This design was run with modified .lib files in place of the original ASAP7 PDK's. Gate delays, capacitances and power were changed (see the excerpt below), so these are not the results of the original ASAP7. The PDK's .lef, .gds and wire RC files are unchanged.

--- config.mk ---
export PLATFORM = asap7
export DESIGN_NAME = axis_chsel_pfb_8x64
export DESIGN_NICKNAME = d
export VERILOG_FILES = /design/src/rtl/axis_chsel_pfb_pkg.sv /design/src/rtl/pfb_frame_tracker.sv /design/src/rtl/axis_chsel_pfb_8x64.sv
export SDC_FILE = /design/constraint.sdc
export NUM_CORES = 1
export LEC_CHECK = 0
export ABC_AREA = 1
export BC_NLDM_LIB_FILES = /design/modified/asap7sc7p5t_AO_RVT_FF_nldm_211120.lib /design/modified/asap7sc7p5t_INVBUF_RVT_FF_nldm_220122.lib /design/modified/asap7sc7p5t_OA_RVT_FF_nldm_211120.lib /design/modified/asap7sc7p5t_SIMPLE_RVT_FF_nldm_211120.lib /design/modified/asap7sc7p5t_SEQ_RVT_FF_nldm_220123.lib
export BUFFER_PORTS_ARGS = -buffer_cell BUFx2_ASAP7_75t_R
export CORE_ASPECT_RATIO = 1.75
export CORE_MARGIN = 3
export CORE_UTILIZATION = 30
export CORNER = BC
export DETAILED_ROUTE_END_ITERATION = 7
export SETUP_SLACK_MARGIN = 40.0
export SYNTH_ARGS = -nofsm -noshare
export SYNTH_HDL_FRONTEND = slang
export SYNTH_SLANG_ARGS = --single-unit
--- constraint.sdc ---
# times in ps, capacitances in fF
create_clock -name aclk -period 160 [get_ports aclk]
set_input_delay 32 -clock aclk [delete_from_list [all_inputs] [get_ports aclk]]
set_output_delay 32 -clock aclk [all_outputs]
set_load 2 [all_outputs]
--- src/rtl/axis_chsel_pfb_pkg.sv ---
// Shared constants and state type for the PFB channel selector.
// Frame geometry: N_CH channels delivered as BEATS beats of L 32-bit lanes.
package axis_chsel_pfb_pkg;

    localparam int N_CH   = 64;
    localparam int L      = 8;
    localparam int BEATS  = N_CH / L;
    localparam int LANE_W = 32;

    typedef enum logic {
        SYNC = 1'b0,
        RUN  = 1'b1
    } state_t;

endpackage

--- src/rtl/pfb_frame_tracker.sv ---
// Frame alignment tracker: follows tlast to keep a beat index within the
// PFB frame and flags framing errors (early or missing tlast).
module pfb_frame_tracker
    import axis_chsel_pfb_pkg::*;
#(
    parameter int BEATS = axis_chsel_pfb_pkg::BEATS,
    localparam int BW   = $clog2(BEATS)
) (
    input  logic          aclk,
    input  logic          areset,
    input  logic          tvalid,
    input  logic          tlast,
    output logic [BW-1:0] beat,
    output logic          locked,
    output logic          err_set
);

    localparam logic [BW-1:0] LAST_BEAT = BW'(BEATS - 1);

    state_t          r_state;
    state_t          w_state_nxt;
    logic [BW-1:0]   r_beat;
    logic [BW-1:0]   w_beat_nxt;

    always_ff @(posedge aclk or posedge areset) begin
        if (areset) begin
            r_state <= SYNC;
            r_beat  <= '0;
        end else begin
            r_state <= w_state_nxt;
            r_beat  <= w_beat_nxt;
        end
    end

    // An early tlast realigns in place; a missing tlast means alignment is lost.
    always_comb begin
        w_state_nxt = r_state;
        w_beat_nxt  = r_beat;
        err_set     = 1'b0;
        case (r_state)
            SYNC: begin
                if (tvalid && tlast) begin
                    w_state_nxt = RUN;
                    w_beat_nxt  = '0;
                end
            end
            RUN: begin
                if (tvalid) begin
                    if (r_beat == LAST_BEAT) begin
                        w_beat_nxt = '0;
                        if (!tlast) begin
                            err_set     = 1'b1;
                            w_state_nxt = SYNC;
                        end
                    end else if (tlast) begin
                        err_set    = 1'b1;
                        w_beat_nxt = '0;
                    end else begin
                        w_beat_nxt = r_beat + 1'b1;
                    end
                end
            end
            default: begin
                w_state_nxt = SYNC;
                w_beat_nxt  = '0;
            end
        endcase
    end

    assign beat   = r_beat;
    assign locked = (r_state == RUN);

endmodule

--- src/rtl/axis_chsel_pfb_8x64.sv ---
// Selects one channel out of each PFB frame and emits it as a single
// registered {Q,I} sample, one cycle after its beat arrives.
module axis_chsel_pfb_8x64
    import axis_chsel_pfb_pkg::*;
#(
    parameter int N_CH = axis_chsel_pfb_pkg::N_CH,
    parameter int L    = axis_chsel_pfb_pkg::L
) (
    input  logic                       aclk,
    input  logic                       areset,
    input  logic                       s_axis_tvalid,
    input  logic                       s_axis_tlast,
    input  logic [LANE_W*L-1:0]        s_axis_tdata,
    input  logic [$clog2(N_CH)-1:0]    chsel,
    input  logic                       err_clr,
    output logic                       m_axis_tvalid,
    output logic [LANE_W-1:0]          m_axis_tdata,
    output logic [$clog2(N_CH)-1:0]    m_axis_tuser,
    output logic                       locked,
    output logic                       err
);

    localparam int BEATS_P   = N_CH / L;
    localparam int BEAT_W    = $clog2(BEATS_P);
    localparam int LANE_BITS = $clog2(L);
    localparam int CH_W      = $clog2(N_CH);

    logic [L-1:0][LANE_W-1:0] w_lanes;
    logic [BEAT_W-1:0]        w_beat;
    logic                     w_locked;
    logic                     w_err_set;
    logic                     w_sel;

    logic [CH_W-1:0]          r_chsel;
    logic                     r_tvalid;
    logic [LANE_W-1:0]        r_tdata;
    logic [CH_W-1:0]          r_tuser;
    logic                     r_err;

    pfb_frame_tracker #(
        .BEATS (BEATS_P)
    ) u_tracker (
        .aclk    (aclk),
        .areset  (areset),
        .tvalid  (s_axis_tvalid),
        .tlast   (s_axis_tlast),
        .beat    (w_beat),
        .locked  (w_locked),
        .err_set (w_err_set)
    );

    assign w_lanes = s_axis_tdata;
    assign w_sel   = w_locked && s_axis_tvalid
                     && (w_beat == r_chsel[CH_W-1:LANE_BITS]);

    // Selection is compared against the value latched at the previous tlast,
    // so a chsel change can only take effect on a frame boundary.
    always_ff @(posedge aclk or posedge areset) begin
        if (areset) begin
            r_chsel  <= '0;
            r_tvalid <= 1'b0;
            r_tdata  <= '0;
            r_tuser  <= '0;
            r_err    <= 1'b0;
        end else begin
            r_tvalid <= w_sel;
            if (w_sel) begin
                r_tdata <= w_lanes[r_chsel[LANE_BITS-1:0]];
                r_tuser <= r_chsel;
            end
            if (s_axis_tvalid && s_axis_tlast) begin
                r_chsel <= chsel;
            end
            if (w_err_set) begin
                r_err <= 1'b1;
            end else if (err_clr) begin
                r_err <= 1'b0;
            end
        end
    end

    assign m_axis_tvalid = r_tvalid;
    assign m_axis_tdata  = r_tdata;
    assign m_axis_tuser  = r_tuser;
    assign locked        = w_locked;
    assign err           = r_err;

endmodule

--- asap7_excerpts/config.mk ---
# Excerpt of asap7/config.mk
# A value set with ?= is a default, which the design's own settings replace.
export DONT_USE_CELLS          = *x1p*_ASAP7* *xp*_ASAP7*
export DONT_USE_CELLS          += SDF* ICG*
export IO_PLACER_H             ?= M4
export IO_PLACER_V             ?= M5
export PLACE_DENSITY ?= 0.60
export MIN_ROUTING_LAYER       ?= M2
export MIN_CLK_ROUTING_LAYER   ?= M4
export MAX_ROUTING_LAYER       ?= M7
--- asap7_excerpts/tech.lef ---
# Excerpt of asap7/lef/asap7_tech_1x_201209.lef
LAYER M2
  TYPE ROUTING ;
  DIRECTION HORIZONTAL ;
  WIDTH 0.018 ;
  PITCH 0.045 0.036 ;
END M2
LAYER M3
  TYPE ROUTING ;
  DIRECTION VERTICAL ;
  PITCH 0.036 ;
  WIDTH 0.018 ;
END M3
LAYER M4
  TYPE ROUTING ;
  DIRECTION HORIZONTAL ;
  PITCH 0.048 ;
  WIDTH 0.024 ;
END M4
LAYER M5
  TYPE ROUTING ;
  DIRECTION VERTICAL ;
  PITCH 0.048 ;
  WIDTH 0.024 ;
END M5
LAYER M6
  TYPE ROUTING ;
  DIRECTION HORIZONTAL ;
  PITCH 0.064 ;
  WIDTH 0.032 ;
END M6
LAYER M7
  TYPE ROUTING ;
  DIRECTION VERTICAL ;
  PITCH 0.064 ;
  WIDTH 0.032 ;
  TYPE ROUTING ;
  DIRECTION VERTICAL ;
END M7
# Excerpt of asap7/lef/asap7sc7p5t_28_R_1x_220121a.lef
SITE asap7sc7p5t
  CLASS CORE ;
  SIZE 0.054 BY 0.270 ;
END asap7sc7p5t
--- asap7_excerpts/setRC.tcl ---
# Excerpt of asap7/setRC.tcl
# Resistance in kohm and capacitance in fF, per um of wire. Final timing uses extracted values instead.
set_layer_rc -layer M2 -resistance 4.62311E-02 -capacitance 1.84542E-01
set_layer_rc -layer M3 -resistance 3.63251E-02 -capacitance 1.53955E-01
set_layer_rc -layer M4 -resistance 2.03083E-02 -capacitance 1.89434E-01
set_layer_rc -layer M5 -resistance 1.93005E-02 -capacitance 1.71593E-01
set_layer_rc -layer M6 -resistance 1.18619E-02 -capacitance 1.76146E-01
set_layer_rc -layer M7 -resistance 1.25311E-02 -capacitance 1.47030E-01
set_wire_rc -signal -resistance 3.23151E-02 -capacitance 1.73323E-01
set_wire_rc -clock -resistance 5.13971E-02 -capacitance 1.44549E-01
--- asap7_excerpts/modified/cells.lib ---
/* Modified .lib (not the original ASAP7 values) */
/* An excerpt, not the whole library; the values are the modified ones that the flow read. Cells:
   for some kinds of gate, the type with the most instances after synthesis (run 1). It also covers
   part of the worst setup path after synthesis (run 1). Some of that path's arcs have their delay
   table, with only the index points near the path's slews and loads. Further tables are examples,
   with their first few index points only. All files have the units and conditions of the first.
   Other cells, attributes and tables are omitted. */
/* /design/modified/asap7sc7p5t_AO_RVT_FF_nldm_211120.lib (modified) */
library (asap7sc7p5t_AO_RVT_FF_nldm_211120) {
  delay_model : table_lookup;
  capacitive_load_unit (1,ff);
  leakage_power_unit : "1pW";
  time_unit : "1ps";
  voltage_unit : "1V";
  input_threshold_pct_fall : 50;
  input_threshold_pct_rise : 50;
  nom_voltage : 0.77;
  output_threshold_pct_fall : 50;
  output_threshold_pct_rise : 50;
  slew_lower_threshold_pct_fall : 10;
  slew_lower_threshold_pct_rise : 10;
  slew_upper_threshold_pct_fall : 90;
  slew_upper_threshold_pct_rise : 90;
  lu_table_template (delay_template_7x7_x1) {
    variable_1 : input_net_transition;
    variable_2 : total_output_net_capacitance;
  }
  cell (AO21x1_ASAP7_75t_R) {
    area : 0.08748;
    leakage_power () {
      value : 118.102;
    }
    pin (Y) {
      direction : output;
      function : "(A1 * A2) + (B)";
      timing () {
        related_pin : "A1";
        timing_sense : positive_unate;
        timing_type : combinational;
        cell_rise (delay_template_7x7_x1) {
          index_1 ("5, 10");
          index_2 ("0.72, 1.44");
          values ( \
            "12.4286, 14.7214", \
            "13.3135, 15.6101" \
          );
        }
      }
    }
    pin (A1) {
      direction : input;
      capacitance : 0.725409;
    }
    pin (A2) {
      direction : input;
      capacitance : 0.741982;
    }
    pin (B) {
      direction : input;
      capacitance : 0.742322;
    }
  }
}
/* /design/modified/asap7sc7p5t_INVBUF_RVT_FF_nldm_220122.lib (modified) */
library (asap7sc7p5t_INVBUF_RVT_FF_nldm_211120) {
  lu_table_template (delay_template_7x7_x1) {
    variable_1 : input_net_transition;
    variable_2 : total_output_net_capacitance;
  }
  cell (BUFx3_ASAP7_75t_R) {
    area : 0.08748;
    leakage_power () {
      value : 183.956;
    }
    pin (Y) {
      direction : output;
      function : "A";
      timing () {
        related_pin : "A";
        timing_sense : positive_unate;
        timing_type : combinational;
        cell_rise (delay_template_7x7_x1) {
          index_1 ("5, 10, 20, 40");
          index_2 ("2.88, 5.76, 11.52, 23.04");
          values ( \
            "13.8015, 16.8152, 22.3425, 33.0364", \
            "15.3687, 18.371, 23.8904, 34.5857", \
            "18.1948, 21.2102, 26.6848, 37.3837", \
            "21.9736, 25.0229, 30.5936, 41.245" \
          );
        }
      }
    }
    pin (A) {
      direction : input;
      capacitance : 0.575616;
    }
  }
  cell (INVx1_ASAP7_75t_R) {
    area : 0.04374;
    leakage_power () {
      value : 63.6016;
    }
    pin (Y) {
      direction : output;
      function : "!A";
      timing () {
        related_pin : "A";
        timing_sense : negative_unate;
        timing_type : combinational;
        cell_rise (delay_template_7x7_x1) {
          index_1 ("5, 10");
          index_2 ("0.72, 1.44, 2.88");
          values ( \
            "4.37585, 6.03971, 9.29781", \
            "5.62111, 7.45655, 10.7" \
          );
        }
      }
    }
    pin (A) {
      direction : input;
      capacitance : 0.64953;
    }
  }
}
/* /design/modified/asap7sc7p5t_OA_RVT_FF_nldm_211120.lib (modified) */
library (asap7sc7p5t_OA_RVT_FF_nldm_211120) {
  lu_table_template (delay_template_7x7_x1) {
    variable_1 : input_net_transition;
    variable_2 : total_output_net_capacitance;
  }
  power_lut_template (power_template_7x7_x1) {
    variable_1 : input_transition_time;
    variable_2 : total_output_net_capacitance;
  }
  cell (OAI21x1_ASAP7_75t_R) {
    area : 0.11664;
    leakage_power () {
      value : 220.695;
    }
    pin (Y) {
      direction : output;
      function : "(!A1 * !A2) + (!B)";
      timing () {
        related_pin : "A2";
        timing_sense : negative_unate;
        timing_type : combinational;
        cell_rise (delay_template_7x7_x1) {
          index_1 ("5, 10, 20");
          index_2 ("0.72, 1.44");
          values ( \
            "5.18329, 6.46027", \
            "5.98192, 7.27702", \
            "7.22316, 8.7025" \
          );
        }
      }
      internal_power () {
        related_pin : "B";
        when : "(!A1 * A2)";
        rise_power (power_template_7x7_x1) {
          index_1 ("5, 10, 20");
          index_2 ("0.72, 1.44, 2.88");
          values ( \
            "0.273482, 0.27877, 0.286125", \
            "0.267146, 0.270337, 0.27708", \
            "0.267222, 0.269644, 0.272167" \
          );
        }
      }
    }
    pin (A1) {
      direction : input;
      capacitance : 1.0905;
    }
    pin (A2) {
      direction : input;
      capacitance : 0.94945;
    }
    pin (B) {
      direction : input;
      capacitance : 1.21342;
    }
  }
}
/* /design/modified/asap7sc7p5t_SIMPLE_RVT_FF_nldm_211120.lib (modified) */
library (asap7sc7p5t_SIMPLE_RVT_FF_nldm_250407) {
  lu_table_template (delay_template_7x7) {
    variable_1 : input_net_transition;
    variable_2 : total_output_net_capacitance;
  }
  power_lut_template (power_template_7x7) {
    variable_1 : input_transition_time;
    variable_2 : total_output_net_capacitance;
  }
  cell (AND3x1_ASAP7_75t_R) {
    area : 0.08748;
    cell_leakage_power : 121.227;
    leakage_power () {
      value : 121.227;
    }
    pin (Y) {
      direction : output;
      function : "(A * B * C)";
      timing () {
        related_pin : "A";
        timing_sense : positive_unate;
        timing_type : combinational;
        cell_rise (delay_template_7x7) {
          index_1 ("5, 10");
          index_2 ("0.72, 1.44, 2.88");
          values ( \
            "14.912, 17.3356, 21.474", \
            "16.1008, 18.5109, 22.6429" \
          );
        }
      }
    }
    pin (A) {
      direction : input;
      capacitance : 0.75132;
    }
    pin (B) {
      direction : input;
      capacitance : 0.704314;
    }
    pin (C) {
      direction : input;
      capacitance : 0.74223;
    }
  }
  cell (NAND2x1_ASAP7_75t_R) {
    area : 0.08748;
    cell_leakage_power : 154.078;
    leakage_power () {
      value : 154.078;
    }
    pin (Y) {
      direction : output;
      function : "(!A) + (!B)";
      timing () {
        related_pin : "B";
        timing_sense : negative_unate;
        timing_type : combinational;
        cell_fall (delay_template_7x7) {
          index_1 ("5, 10");
          index_2 ("0.72, 1.44");
          values ( \
            "3.45414, 4.49456", \
            "4.22593, 5.47186" \
          );
        }
      }
    }
    pin (A) {
      direction : input;
      capacitance : 0.830815;
    }
    pin (B) {
      direction : input;
      capacitance : 0.832023;
    }
  }
  cell (NOR2x1_ASAP7_75t_R) {
    area : 0.08748;
    cell_leakage_power : 72.9379;
    leakage_power () {
      value : 72.9379;
    }
    pin (Y) {
      direction : output;
      function : "(!A * !B)";
      timing () {
        related_pin : "A";
        timing_sense : negative_unate;
        timing_type : combinational;
        cell_rise (delay_template_7x7) {
          index_1 ("5, 10, 20");
          index_2 ("0.72, 1.44, 2.88");
          values ( \
            "4.94239, 6.31843, 9.00979", \
            "5.83015, 7.25011, 9.95494", \
            "6.97387, 8.66686, 11.6724" \
          );
        }
      }
      internal_power () {
        related_pin : "B";
        rise_power (power_template_7x7) {
          index_1 ("5, 10");
          index_2 ("0.72, 1.44");
          values ( \
            "0.437083, 0.447184", \
            "0.425852, 0.434229" \
          );
        }
      }
    }
    pin (A) {
      direction : input;
      capacitance : 1.02407;
    }
    pin (B) {
      direction : input;
      capacitance : 1.03794;
    }
  }
  cell (TIEHIx1_ASAP7_75t_R) {
    area : 0.04374;
    cell_leakage_power : 1.98915;
    leakage_power () {
      value : 1.98915;
    }
    pin (H) {
      direction : output;
      function : "1";
    }
  }
  cell (XNOR2x1_ASAP7_75t_R) {
    area : 0.17496;
    cell_leakage_power : 278.711;
    leakage_power () {
      value : 278.711;
    }
    pin (Y) {
      direction : output;
      function : "(A * B) + (!A * !B)";
      timing () {
        related_pin : "A";
        timing_sense : non_unate;
        timing_type : combinational;
        cell_rise (delay_template_7x7) {
          index_1 ("5, 10");
          index_2 ("0.72, 1.44, 2.88");
          values ( \
            "4.89284, 6.20022, 8.71253", \
            "5.92782, 7.21057, 9.72081" \
          );
        }
      }
    }
    pin (A) {
      direction : input;
      capacitance : 1.46266;
    }
    pin (B) {
      direction : input;
      capacitance : 1.47834;
    }
  }
}
/* /design/modified/asap7sc7p5t_SEQ_RVT_FF_nldm_220123.lib (modified) */
library (asap7sc7p5t_SEQ_RVT_FF_nldm_220123) {
  lu_table_template (delay_template_7x7) {
    variable_1 : input_net_transition;
    variable_2 : total_output_net_capacitance;
  }
  power_lut_template (passive_power_template_7x1) {
    variable_1 : input_transition_time;
  }
  cell (DFFASRHQNx1_ASAP7_75t_R) {
    area : 0.37908;
    leakage_power () {
      value : 347.021;
    }
    pin (QN) {
      direction : output;
      function : "IQN";
      timing () {
        related_pin : "CLK";
        timing_sense : non_unate;
        timing_type : rising_edge;
        cell_rise (delay_template_7x7) {
          index_1 ("5, 10, 20");
          index_2 ("0.72, 1.44");
          values ( \
            "35.0967, 38.452", \
            "36.5361, 39.9009", \
            "39.1085, 42.4737" \
          );
        }
      }
    }
    pin (CLK) {
      direction : input;
      capacitance : 0.432711;
      internal_power () {
        when : "(!D * !RESETN * !SETN * !QN)";
        rise_power (passive_power_template_7x1) {
          index_1 ("5, 10, 20");
          values ( \
            "0.22746, 0.224169, 0.220981" \
          );
        }
      }
    }
    pin (D) {
      direction : input;
      capacitance : 0.536149;
    }
    pin (RESETN) {
      direction : input;
      capacitance : 0.690502;
    }
    pin (SETN) {
      direction : input;
      capacitance : 1.00144;
    }
    ff (IQN,IQNN) {
      clear : "!SETN";
      clocked_on : "CLK";
      next_state : "!D";
      preset : "!RESETN";
    }
  }
}
The following results are with the modified .lib, not the original.
==> The excerpt's cells in the synthesized netlist (run 1) <==
{ "synth_cell_usage": {"columns": ["cell_type", "n", "total_area_um2"], "rows": [
  ["OAI21x1", 226, 26.361],
  ["INVx1", 203, 8.879],
  ["NOR2x1", 107, 9.360],
  ["NAND2x1", 106, 9.273],
  ["DFFASRHQNx1", 50, 18.954],
  ["BUFx3", 29, 2.537],
  ["AND3x1", 6, 0.525],
  ["AO21x1", 6, 0.525],
  ["XNOR2x1", 1, 0.175],
  ["TIEHIx1", 1, 0.044],
  ["types not in the excerpt (15)", 144, 19.333],
  ["all cells", 879, 95.966]
]} }

==> Worst setup path after synthesis (run 1), arc by arc <==
No wires, ideal clock.
{ "synth_launch": {"kind": "flip-flop to flip-flop", "launch_clock_arrival_ps": 0.0} }
{ "synth_path_arcs": {"columns": ["cell_type", "pins", "edges", "input_transition_ps", "output_load_fF", "arc_delay_ps", "t_out_ps"], "rows": [
  ["DFFASRHQNx1", "CLK to QN", "rise to rise", 0.0, 1.22, 36.0, 36.0],
  ["BUFx3", "A to Y", "rise to rise", 16.1, 10.43, 24.6, 60.6],
  ["BUFx3", "A to Y", "rise to rise", 24.9, 12.13, 28.2, 88.8],
  ["OAI21x1", "B to Y", "rise to fall", 28.5, 0.65, 7.1, 95.9],
  ["INVx1", "A to Y", "fall to rise", 8.4, 0.83, 5.5, 101.4],
  ["NAND2x1", "B to Y", "rise to fall", 6.6, 1.03, 4.2, 105.5],
  ["NAND3x1", "B to Y", "fall to rise", 5.3, 1.71, 8.3, 113.8],
  ["NAND2x2", "B to Y", "rise to fall", 16.3, 0.95, 4.4, 118.2],
  ["OAI21x1", "A2 to Y", "fall to rise", 5.3, 0.54, 4.9, 123.1]
]} }
{ "synth_capture": {"arrival_time_ps": 123.1, "t_required_ps": 146.1, "path_slack_ps": 23.0} }

The following results are with the modified .lib, not the original.
==> flow_summary_export.csv, run 1 <==
group,metric,value,unit
run_status,status,"finished clean",
cells_and_area,syn2layout_area_growth,40.5,%
floorplanning,ios,308,
floorplanning,core-area,312,µm²
worst_setup_path,worst_path_most_repeated_cell,"NAND2x1",
worst_setup_path,rrSetupSlack,11,ps
clock_network,clk_latency,40,ps
sta,min_period,149,ps
sta,rsz0062_at_grt,"yes",
route,firstDrtPassIters,4,
placement,post_dp_cell_area,125,µm²
global_route,grt-ovfl-total,0,
route,routed_wl,3590,µm
clock_network,cts_buffer_depth,2,
floorplanning,start_util,30.7,%
sta,timing.final.crit_share,93.1,%
cells_and_area,finalNetCount,1565,
synthesis,synth.area.top_cells,"OAI21x1 27%, DFFASRHQNx1 20%, NOR2x1 9.8%, NAND2x1 9.7%, INVx1 9.3%",
worst_setup_path,regToRegEndpoint,"m_axis_tdata[0]",
worst_hold_path,hold_class,"in2reg",
route,route.detailed.drc,0,
pwr,p_clk_share,8.5,%
pwr,p_per_area,24000,nW/µm²
route,drt_iter0_drc,134,
global_route,grt_pass1_vias,8229,
synthesis,synth-seq-cells,50,
sta,relSlewSlack,75.8,%
cells_and_area,seq_area,19.0,µm²
synthesis,synthCells,879,
synthesis,synth_largest_area_cell,"OAI21x1",
synthesis,synth_area_per_cell,0.109,µm²
global_route,grt_pass1_wl,5080,µm
worst_hold_path,holdPathStages,4,
synthesis,yosysTopAreaCellShare,27.5,%
worst_hold_path,hold_start,"s_axis_tvalid",
pwr,net-switching-power,0.00171,W
sta,skew,2.88,ps
worst_setup_path,worst_setup_path_start_kind,"flip-flop",
cells_and_area,antenna_cells,0,
pwr,swShare,52.8,%
pwr,pwr-share-seq,17.5,%
worst_setup_path,critPathArrivalTime,176,ps
worst_setup_path,rr_worst_depth,7,
worst_setup_path,worstPathMaxFanout,14,
clock_network,clock_sinks,50,
synthesis,ys_warn_count,1,
worst_setup_path,crit_type,"reg2reg",
placement,routabilityCongestion,0.570,
worst_setup_path,cp_slowest_stage_delay,49,ps
sta,finalHoldViolations,0,
floorplanning,die_x,19.5,µm
clock_network,htreeDepth,2,
pwr,p_leak,137,nW
cells_and_area,fin_area,135,µm²
synthesis,yosysSeqAreaShare,19.8,%
sta,final_max_slew_viol_count,0,
cells_and_area,drive_above_1_share,39.1,%
cells_and_area,multi_input_area,61.7,µm²
clock_network,numCtsBuffers,5,
sta,fin_setup_tns,0,ps
pwr,power_frac_comb,74.1,%
clock_network,cts_tree,"done",
route,vias_per_cell,5.83,
route,drtAntennaViolNets,0,
floorplanning,die_h,29.7,µm
worst_setup_path,slowest_stage,"DFFASRHQNx1",
sta,setup_viol,0,
route,via_count,8570,
worst_setup_path,r2r_start,"r_chsel[0]",
floorplanning,die-area,579,µm²
pwr,intPower,0.00153,W
worst_hold_path,min_to,"u_tracker.locked",
floorplanning,rows,86,
synthesis,ys_types,25,
placement,io_buffers,307,
global_route,grt_start_max_net_pins,31,
cells_and_area,n_fill_cell,1754,
placement,hpwl,3050,µm
clock_network,cts-root-buf,"BUFx8",
route,wl_per_cell,2.44,µm
sta,max_clock_freq,6710,MHz
global_route,grt_usage,7.25,%
sta,worstMarginPinSlew,77.4,ps
job,drv_cap,0,
synthesis,synth_area,96.0,µm²
worst_setup_path,crit_chain,"BUFx6f -> BUFx6f -> NAND2x1 -> NAND2x1 -> NAND3x1 -> NAND2x1 -> OAI21x1",
worst_setup_path,critPathRequiredTime,187,ps
clock_network,cts.clk_slew.worst_paths,16,ps
pwr,vdd_drop_max,0.00885,V
worst_setup_path,end_kind,"flip-flop",
==> through the flow <==
stage	std cells	total power [W]	hold slack, ps	utilization, %	setup slack (ps)
after floorplan	928	0.00217	25.7	-	28.2
after global placement	1395	0.00263	33.2	40.1	8.99
after detailed placement	1395	0.00265	32.9	40.1	8.67
after CTS	1447	0.00318	3.67	42.3	11.8
after global routing	1471	0.00343	3.67	43.2	7.21
final	1471	0.00324	5.74	43.2	11.0
==> worst max-delay path by stage <==
stage	startpoint	to	slack (ps)	cells past startpoint
6_report	r_chsel[0]	m_axis_tdata[0]	11	7
5_1_grt	r_chsel[0]	m_axis_tdata[0]	7	8
4_1_cts	r_chsel[0]	m_axis_tdata[0]	12	7
3_5_place_dp	u_tracker.beat[2]	m_axis_tdata[22]	9	7
3_3_place_gp	u_tracker.beat[2]	m_axis_tdata[22]	9	7
2_1_floorplan	r_chsel[0]	m_axis_tdata[12]	28	8
==> placed cells by master (no fill, tap or decap) <==
| master | synthesis | final |
|---|---|---|
| OAI21x1 | 226 | 226 |
| NAND2x2 | 34 | 36 |
| INVx3 | 0 | 2 |
| BUFx2 | 17 | 267 |
| AND2x2 | 1 | 1 |
| NAND3x2 | 1 | 2 |
| INVx5 | 0 | 1 |
| INVx4 | 1 | 2 |
| BUFx8 | 0 | 5 |
| NOR2x2 | 2 | 3 |
| INVx2 | 1 | 1 |
| AND3x1 | 6 | 6 |
| DFFASRHQNx1 | 50 | 50 |
| NAND3x1 | 32 | 31 |
| BUFx6f | 8 | 30 |
| BUFx3 | 29 | 114 |
| BUFx10 | 0 | 1 |
| XNOR2x1 | 1 | 1 |
| TIEHIx1 | 1 | 50 |
| XOR2x2 | 1 | 1 |
| BUFx4 | 0 | 1 |
| OAI22x1 | 9 | 9 |
| XNOR2x2 | 1 | 1 |
| BUFx4f | 5 | 5 |
| OA21x2 | 27 | 27 |
| NOR2x1 | 107 | 106 |
| INVx1 | 203 | 202 |
| BUFx12f | 4 | 8 |
| AO21x1 | 6 | 6 |
| NAND2x1 | 106 | 104 |
==> what timing repair did <==
| item | 4_1_cts | 5_1_grt |
|---|---|---|
| pin swaps | 2 | 13 |
| resized for setup | 59 | 17 |
| hold endpoints to repair | 1 | 0 |
| setup endpoints to repair | 83 | 83 |
| hold buffers | 1 | 0 |
| setup buffers | 42 | 21 |
| gates cloned | 1 | 3 |
==> state kept, by name, summed over array words and instances, names as in the netlist <==
| register | flops |
|---|---|
| u_tracker.beat | 3 |
| err | 1 |
| m_axis_tvalid | 1 |
| u_tracker.locked | 1 |
| m_axis_tuser | 6 |
| m_axis_tdata | 32 |
| r_chsel | 6 |
==> cell usage after synthesis, drive strengths merged <==
cell type / number
BUF: 63
AND3: 6
XNOR2: 2
TIEHI: 1
OA21: 27
AND2: 1
XOR2: 1
DFFASRHQN: 50
AO21: 6
NAND3: 33
INV: 205
OAI21: 226
OAI22: 9
NOR2: 109
NAND2: 140
==> critical path, delay by kind of cell, from the launching register on <==
| kind | cells | cell delay, ps |
|---|---|---|
| AND/OR/NAND/NOR | 4 | 28 |
| flip-flops | 1 | 49 |
| buffers and inverters | 2 | 44 |
| AO/OA/AOI/OAI | 1 | 5 |
==> power by group through the flow <==
| stage | Sequential, W | Combinational [W] | Clock [W] |
|---|---|---|---|
| floorplan | 0.000571 | 0.00159 | 0 |
| global placement | 0.000582 | 0.00205 | 0 |
| detailed placement | 0.000582 | 0.00207 | 0 |
| CTS | 0.000569 | 0.00232 | 0.000283 |
| global route | 0.000576 | 0.00255 | 0.000299 |
| finish | 0.000566 | 0.00240 | 0.000274 |
==> logic make-up after synthesis <==
family | count (synthesis) | synth area share, %
flops | 50 | 19.8
xor+xnor | 3 | 0.517
other cells | 1 | 0.0456
simple gates | 289 | 31.2
compound gates | 268 | 32.3
buf+inv | 268 | 16.3
==> area by class of cell <==
cell class,count,share of cell area (%)
tie,50,1.62
inverter,205,6.74
tap,172,3.72
multi-input combinational,560,45.7
timing repair buffer,426,27.3
clock inverter,3,0.173
sequential,50,14.1
clock buffer,5,0.649
==> metal layers <==
metal,vias to the layer above,wire [µm],share of wire [%],GRT usage (%)
M4,161,543,15,5.16
M3,518,1420,40,12.2
M2,4417,1200,33,13.4
M5,4,425,12,5.48
M7,-,0,0,0
M1,3468,-,-,-
M6,2,0,0,0
(Power assumes the default switching activity.)
==> run 2: changes to the inputs <==
- BUFFER_PORTS_ARGS: -buffer_cell BUFx2_ASAP7_75t_R -> -buffer_cell BUFx4_ASAP7_75t_R
- GPL_TIMING_DRIVEN: default -> 0
The following results are with the modified .lib, not the original.
==> flow_summary_export.csv, run 2 (synthesized netlist as in run 1, its figures left out) <==
group,metric,value,unit
run_status,status,"finished clean",
sta,fin_setup_tns,0,ps
global_route,grt_pass1_vias,8571,
placement,routabilityCongestion,0.563,
clock_network,cts-root-buf,"BUFx8",
worst_setup_path,setup.worst_path.start,"r_chsel[0]",
floorplanning,start_util,30.7,%
pwr,vdd_drop_max,0.00556,V
cells_and_area,final_common_cell,"BUFx4",
cells_and_area,fin_cells,1500,
sta,finalHoldViolations,0,
floorplanning,die_h,29.7,µm
placement,hpwl,3410,µm
route,drt_iter0_drc,78,
global_route,grt_start_max_net_pins,22,
clock_network,clock_sinks,50,
floorplanning,core-area,312,µm²
worst_setup_path,crit_type,"reg2reg",
pwr,p_per_area,24100,nW/µm²
route,via_count,8814,
sta,max_clock_freq,6730,MHz
global_route,grt-ovfl-total,0,
cells_and_area,syn2layout_area_growth,57.7,%
placement,io_buffers,305,
cells_and_area,drive_above_1_share,40.9,%
clock_network,numCtsBuffers,5,
job,drv_cap,0,
route,firstDrtPassIters,4,
placement,place_inst,1407,
worst_setup_path,end_kind,"flip-flop",
sta,min_period,149,ps
floorplanning,die_x,19.5,µm
route,routed_wl,4090,µm
floorplanning,die-area,579,µm²
route,drtAntennaViolNets,0,
worst_setup_path,crit_chain,"BUFx6f -> BUFx12f -> BUFx12f -> OAI21x1 -> INVx1 -> OA21x2 -> NOR2x1 -> OAI21x1",
worst_setup_path,regToRegEndpoint,"m_axis_tdata[13]",
worst_setup_path,worst_setup_path_start_kind,"flip-flop",
worst_setup_path,endpoint,"m_axis_tdata[13]",
sta,rsz0062_at_grt,"yes",
worst_setup_path,slowest_stage,"DFFASRHQNx1",
sta,relSlewSlack,77.9,%
cells_and_area,largest_reg_flops,32,
clock_network,cts_tree,"done",
worst_setup_path,rrSetupSlack,11,ps
worst_setup_path,worstPathMaxFanout,10,
clock_network,cts.clk_slew.worst_paths,17,ps
sta,setup_viol,0,
global_route,grt_pass1_wl,5670,µm
cells_and_area,multi_input_area,61.8,µm²
sta,worstMarginPinSlew,70.9,ps
cells_and_area,mostFrequentLayoutCells,"264 x BUFx4, 226 x OAI21x1, 197 x INVx1, 105 x NOR2x1, 103 x NAND2x1",
worst_setup_path,rr_worst_depth,8,
cells_and_area,seq_area,19.0,µm²
worst_setup_path,critPathRequiredTime,187,ps
worst_hold_path,hold_class,"in2reg",
floorplanning,ios,308,
global_route,grt_usage,8.26,%
cells_and_area,finalNetCount,1594,
clock_network,htreeDepth,2,
worst_setup_path,critPathArrivalTime,175,ps
route,wl_per_cell,2.73,µm
worst_setup_path,cp_slowest_stage_delay,41,ps
route,vias_per_cell,5.88,
worst_setup_path,r2r_start,"r_chsel[0]",
floorplanning,rows,86,
sta,final_max_slew_viol_count,0,
clock_network,clk_latency,41,ps
sta,skew,3.44,ps
sta,timing.final.crit_share,92.9,%
cells_and_area,antenna_cells,0,
pwr,p_leak,163,nW
cells_and_area,n_fill_cell,1789,
route,route.detailed.drc,0,
clock_network,cts_buffer_depth,2,
==> run 2: changes by cell type in the layout (fill, tap and decap cells not counted), moves of 2 or more <==
| cell | change |
|---|---|
| BUFx6f | +42 |
| BUFx2 | -257 |
| BUFx4 | +263 |
| BUFx3 | -41 |
| BUFx16f | +2 |
| INVx2 | +6 |
| BUFx12f | +20 |
| INVx1 | -5 |
| NOR2x2 | +2 |
==> run 2: layer usage <==
metal | wire length [µm] | vias up | GRT usage (%)
M7 | 0 | - | 0
M6 | 0 | 0 | 0
M5 | 419 | 2 | 5.29
M4 | 609 | 165 | 5.88
M3 | 1730 | 525 | 14.7
M2 | 1330 | 4594 | 15.1
M1 | - | 3528 | -
==> run 2: power by group <==
group | leakage [nW] | internal, W | switching (W)
sequential | 10.3 | 0.000490 | 0.0000743
clock | 1.39 | 0.000105 | 0.000169
combinational | 152 | 0.00122 | 0.00158
==> run 2: area by class of cell <==
type | count | share of cell area [%]
clock buffer | 5 | 0.578
multi-input combinational | 561 | 40.8
clock inverter | 3 | 0.154
timing repair buffer | 391 | 27.7
tie | 50 | 1.45
buffer | 63 | 7.45
sequential | 50 | 12.5
inverter | 205 | 6.03
tap | 172 | 3.31
==> run 2: worst min path at each step <==
stage                    start          endpoint  slack, ps  cells after the start
3_5_place_dp   m_axis_tuser[0]   m_axis_tuser[0]         33                      1
2_1_floorplan          err_clr               err         26                      1
4_1_cts          s_axis_tvalid  u_tracker.locked          4                      4
3_3_place_gp   m_axis_tuser[0]   m_axis_tuser[0]         33                      1
5_1_grt          s_axis_tvalid  u_tracker.locked          4                      4
6_report         s_axis_tvalid  u_tracker.locked          5                      4
==> run 2: worst max-delay path: cells and delay by family (launching register included) <==
kind	cells	cell delay [ps]
buffers and inverters	4	58
DFF	1	41
AOI/OAI and AO/OA	3	22
and+or+nand+nor	1	6
==> run 2: through the flow <==
stage | hold WS [ps] | total power (W) | util [%] | worst slack, ps | area, µm²
CTS | 4.26 | 0.00357 | 47.4 | 13.9 | 148
global placement | 33.1 | 0.00285 | 43.8 | 6.59 | 137
global route | 4.36 | 0.00383 | 48.5 | 7.76 | 151
floorplan | 25.7 | 0.00217 | - | 28.2 | 101
finish | 4.90 | 0.00364 | 48.5 | 11.4 | 151
detailed placement | 33.2 | 0.00286 | 44.0 | 5.09 | 137
==> run 2: timing repair <==
item | 4_1_cts | 5_1_grt
hold buffers | 1 | 0
endpoints found under the setup margin | 83 | 86
cloned | 10 | 5
endpoints found under the hold margin | 1 | 0
pin swaps | 9 | 8
gates resized for setup | 135 | 19
setup buffers | 47 | 22
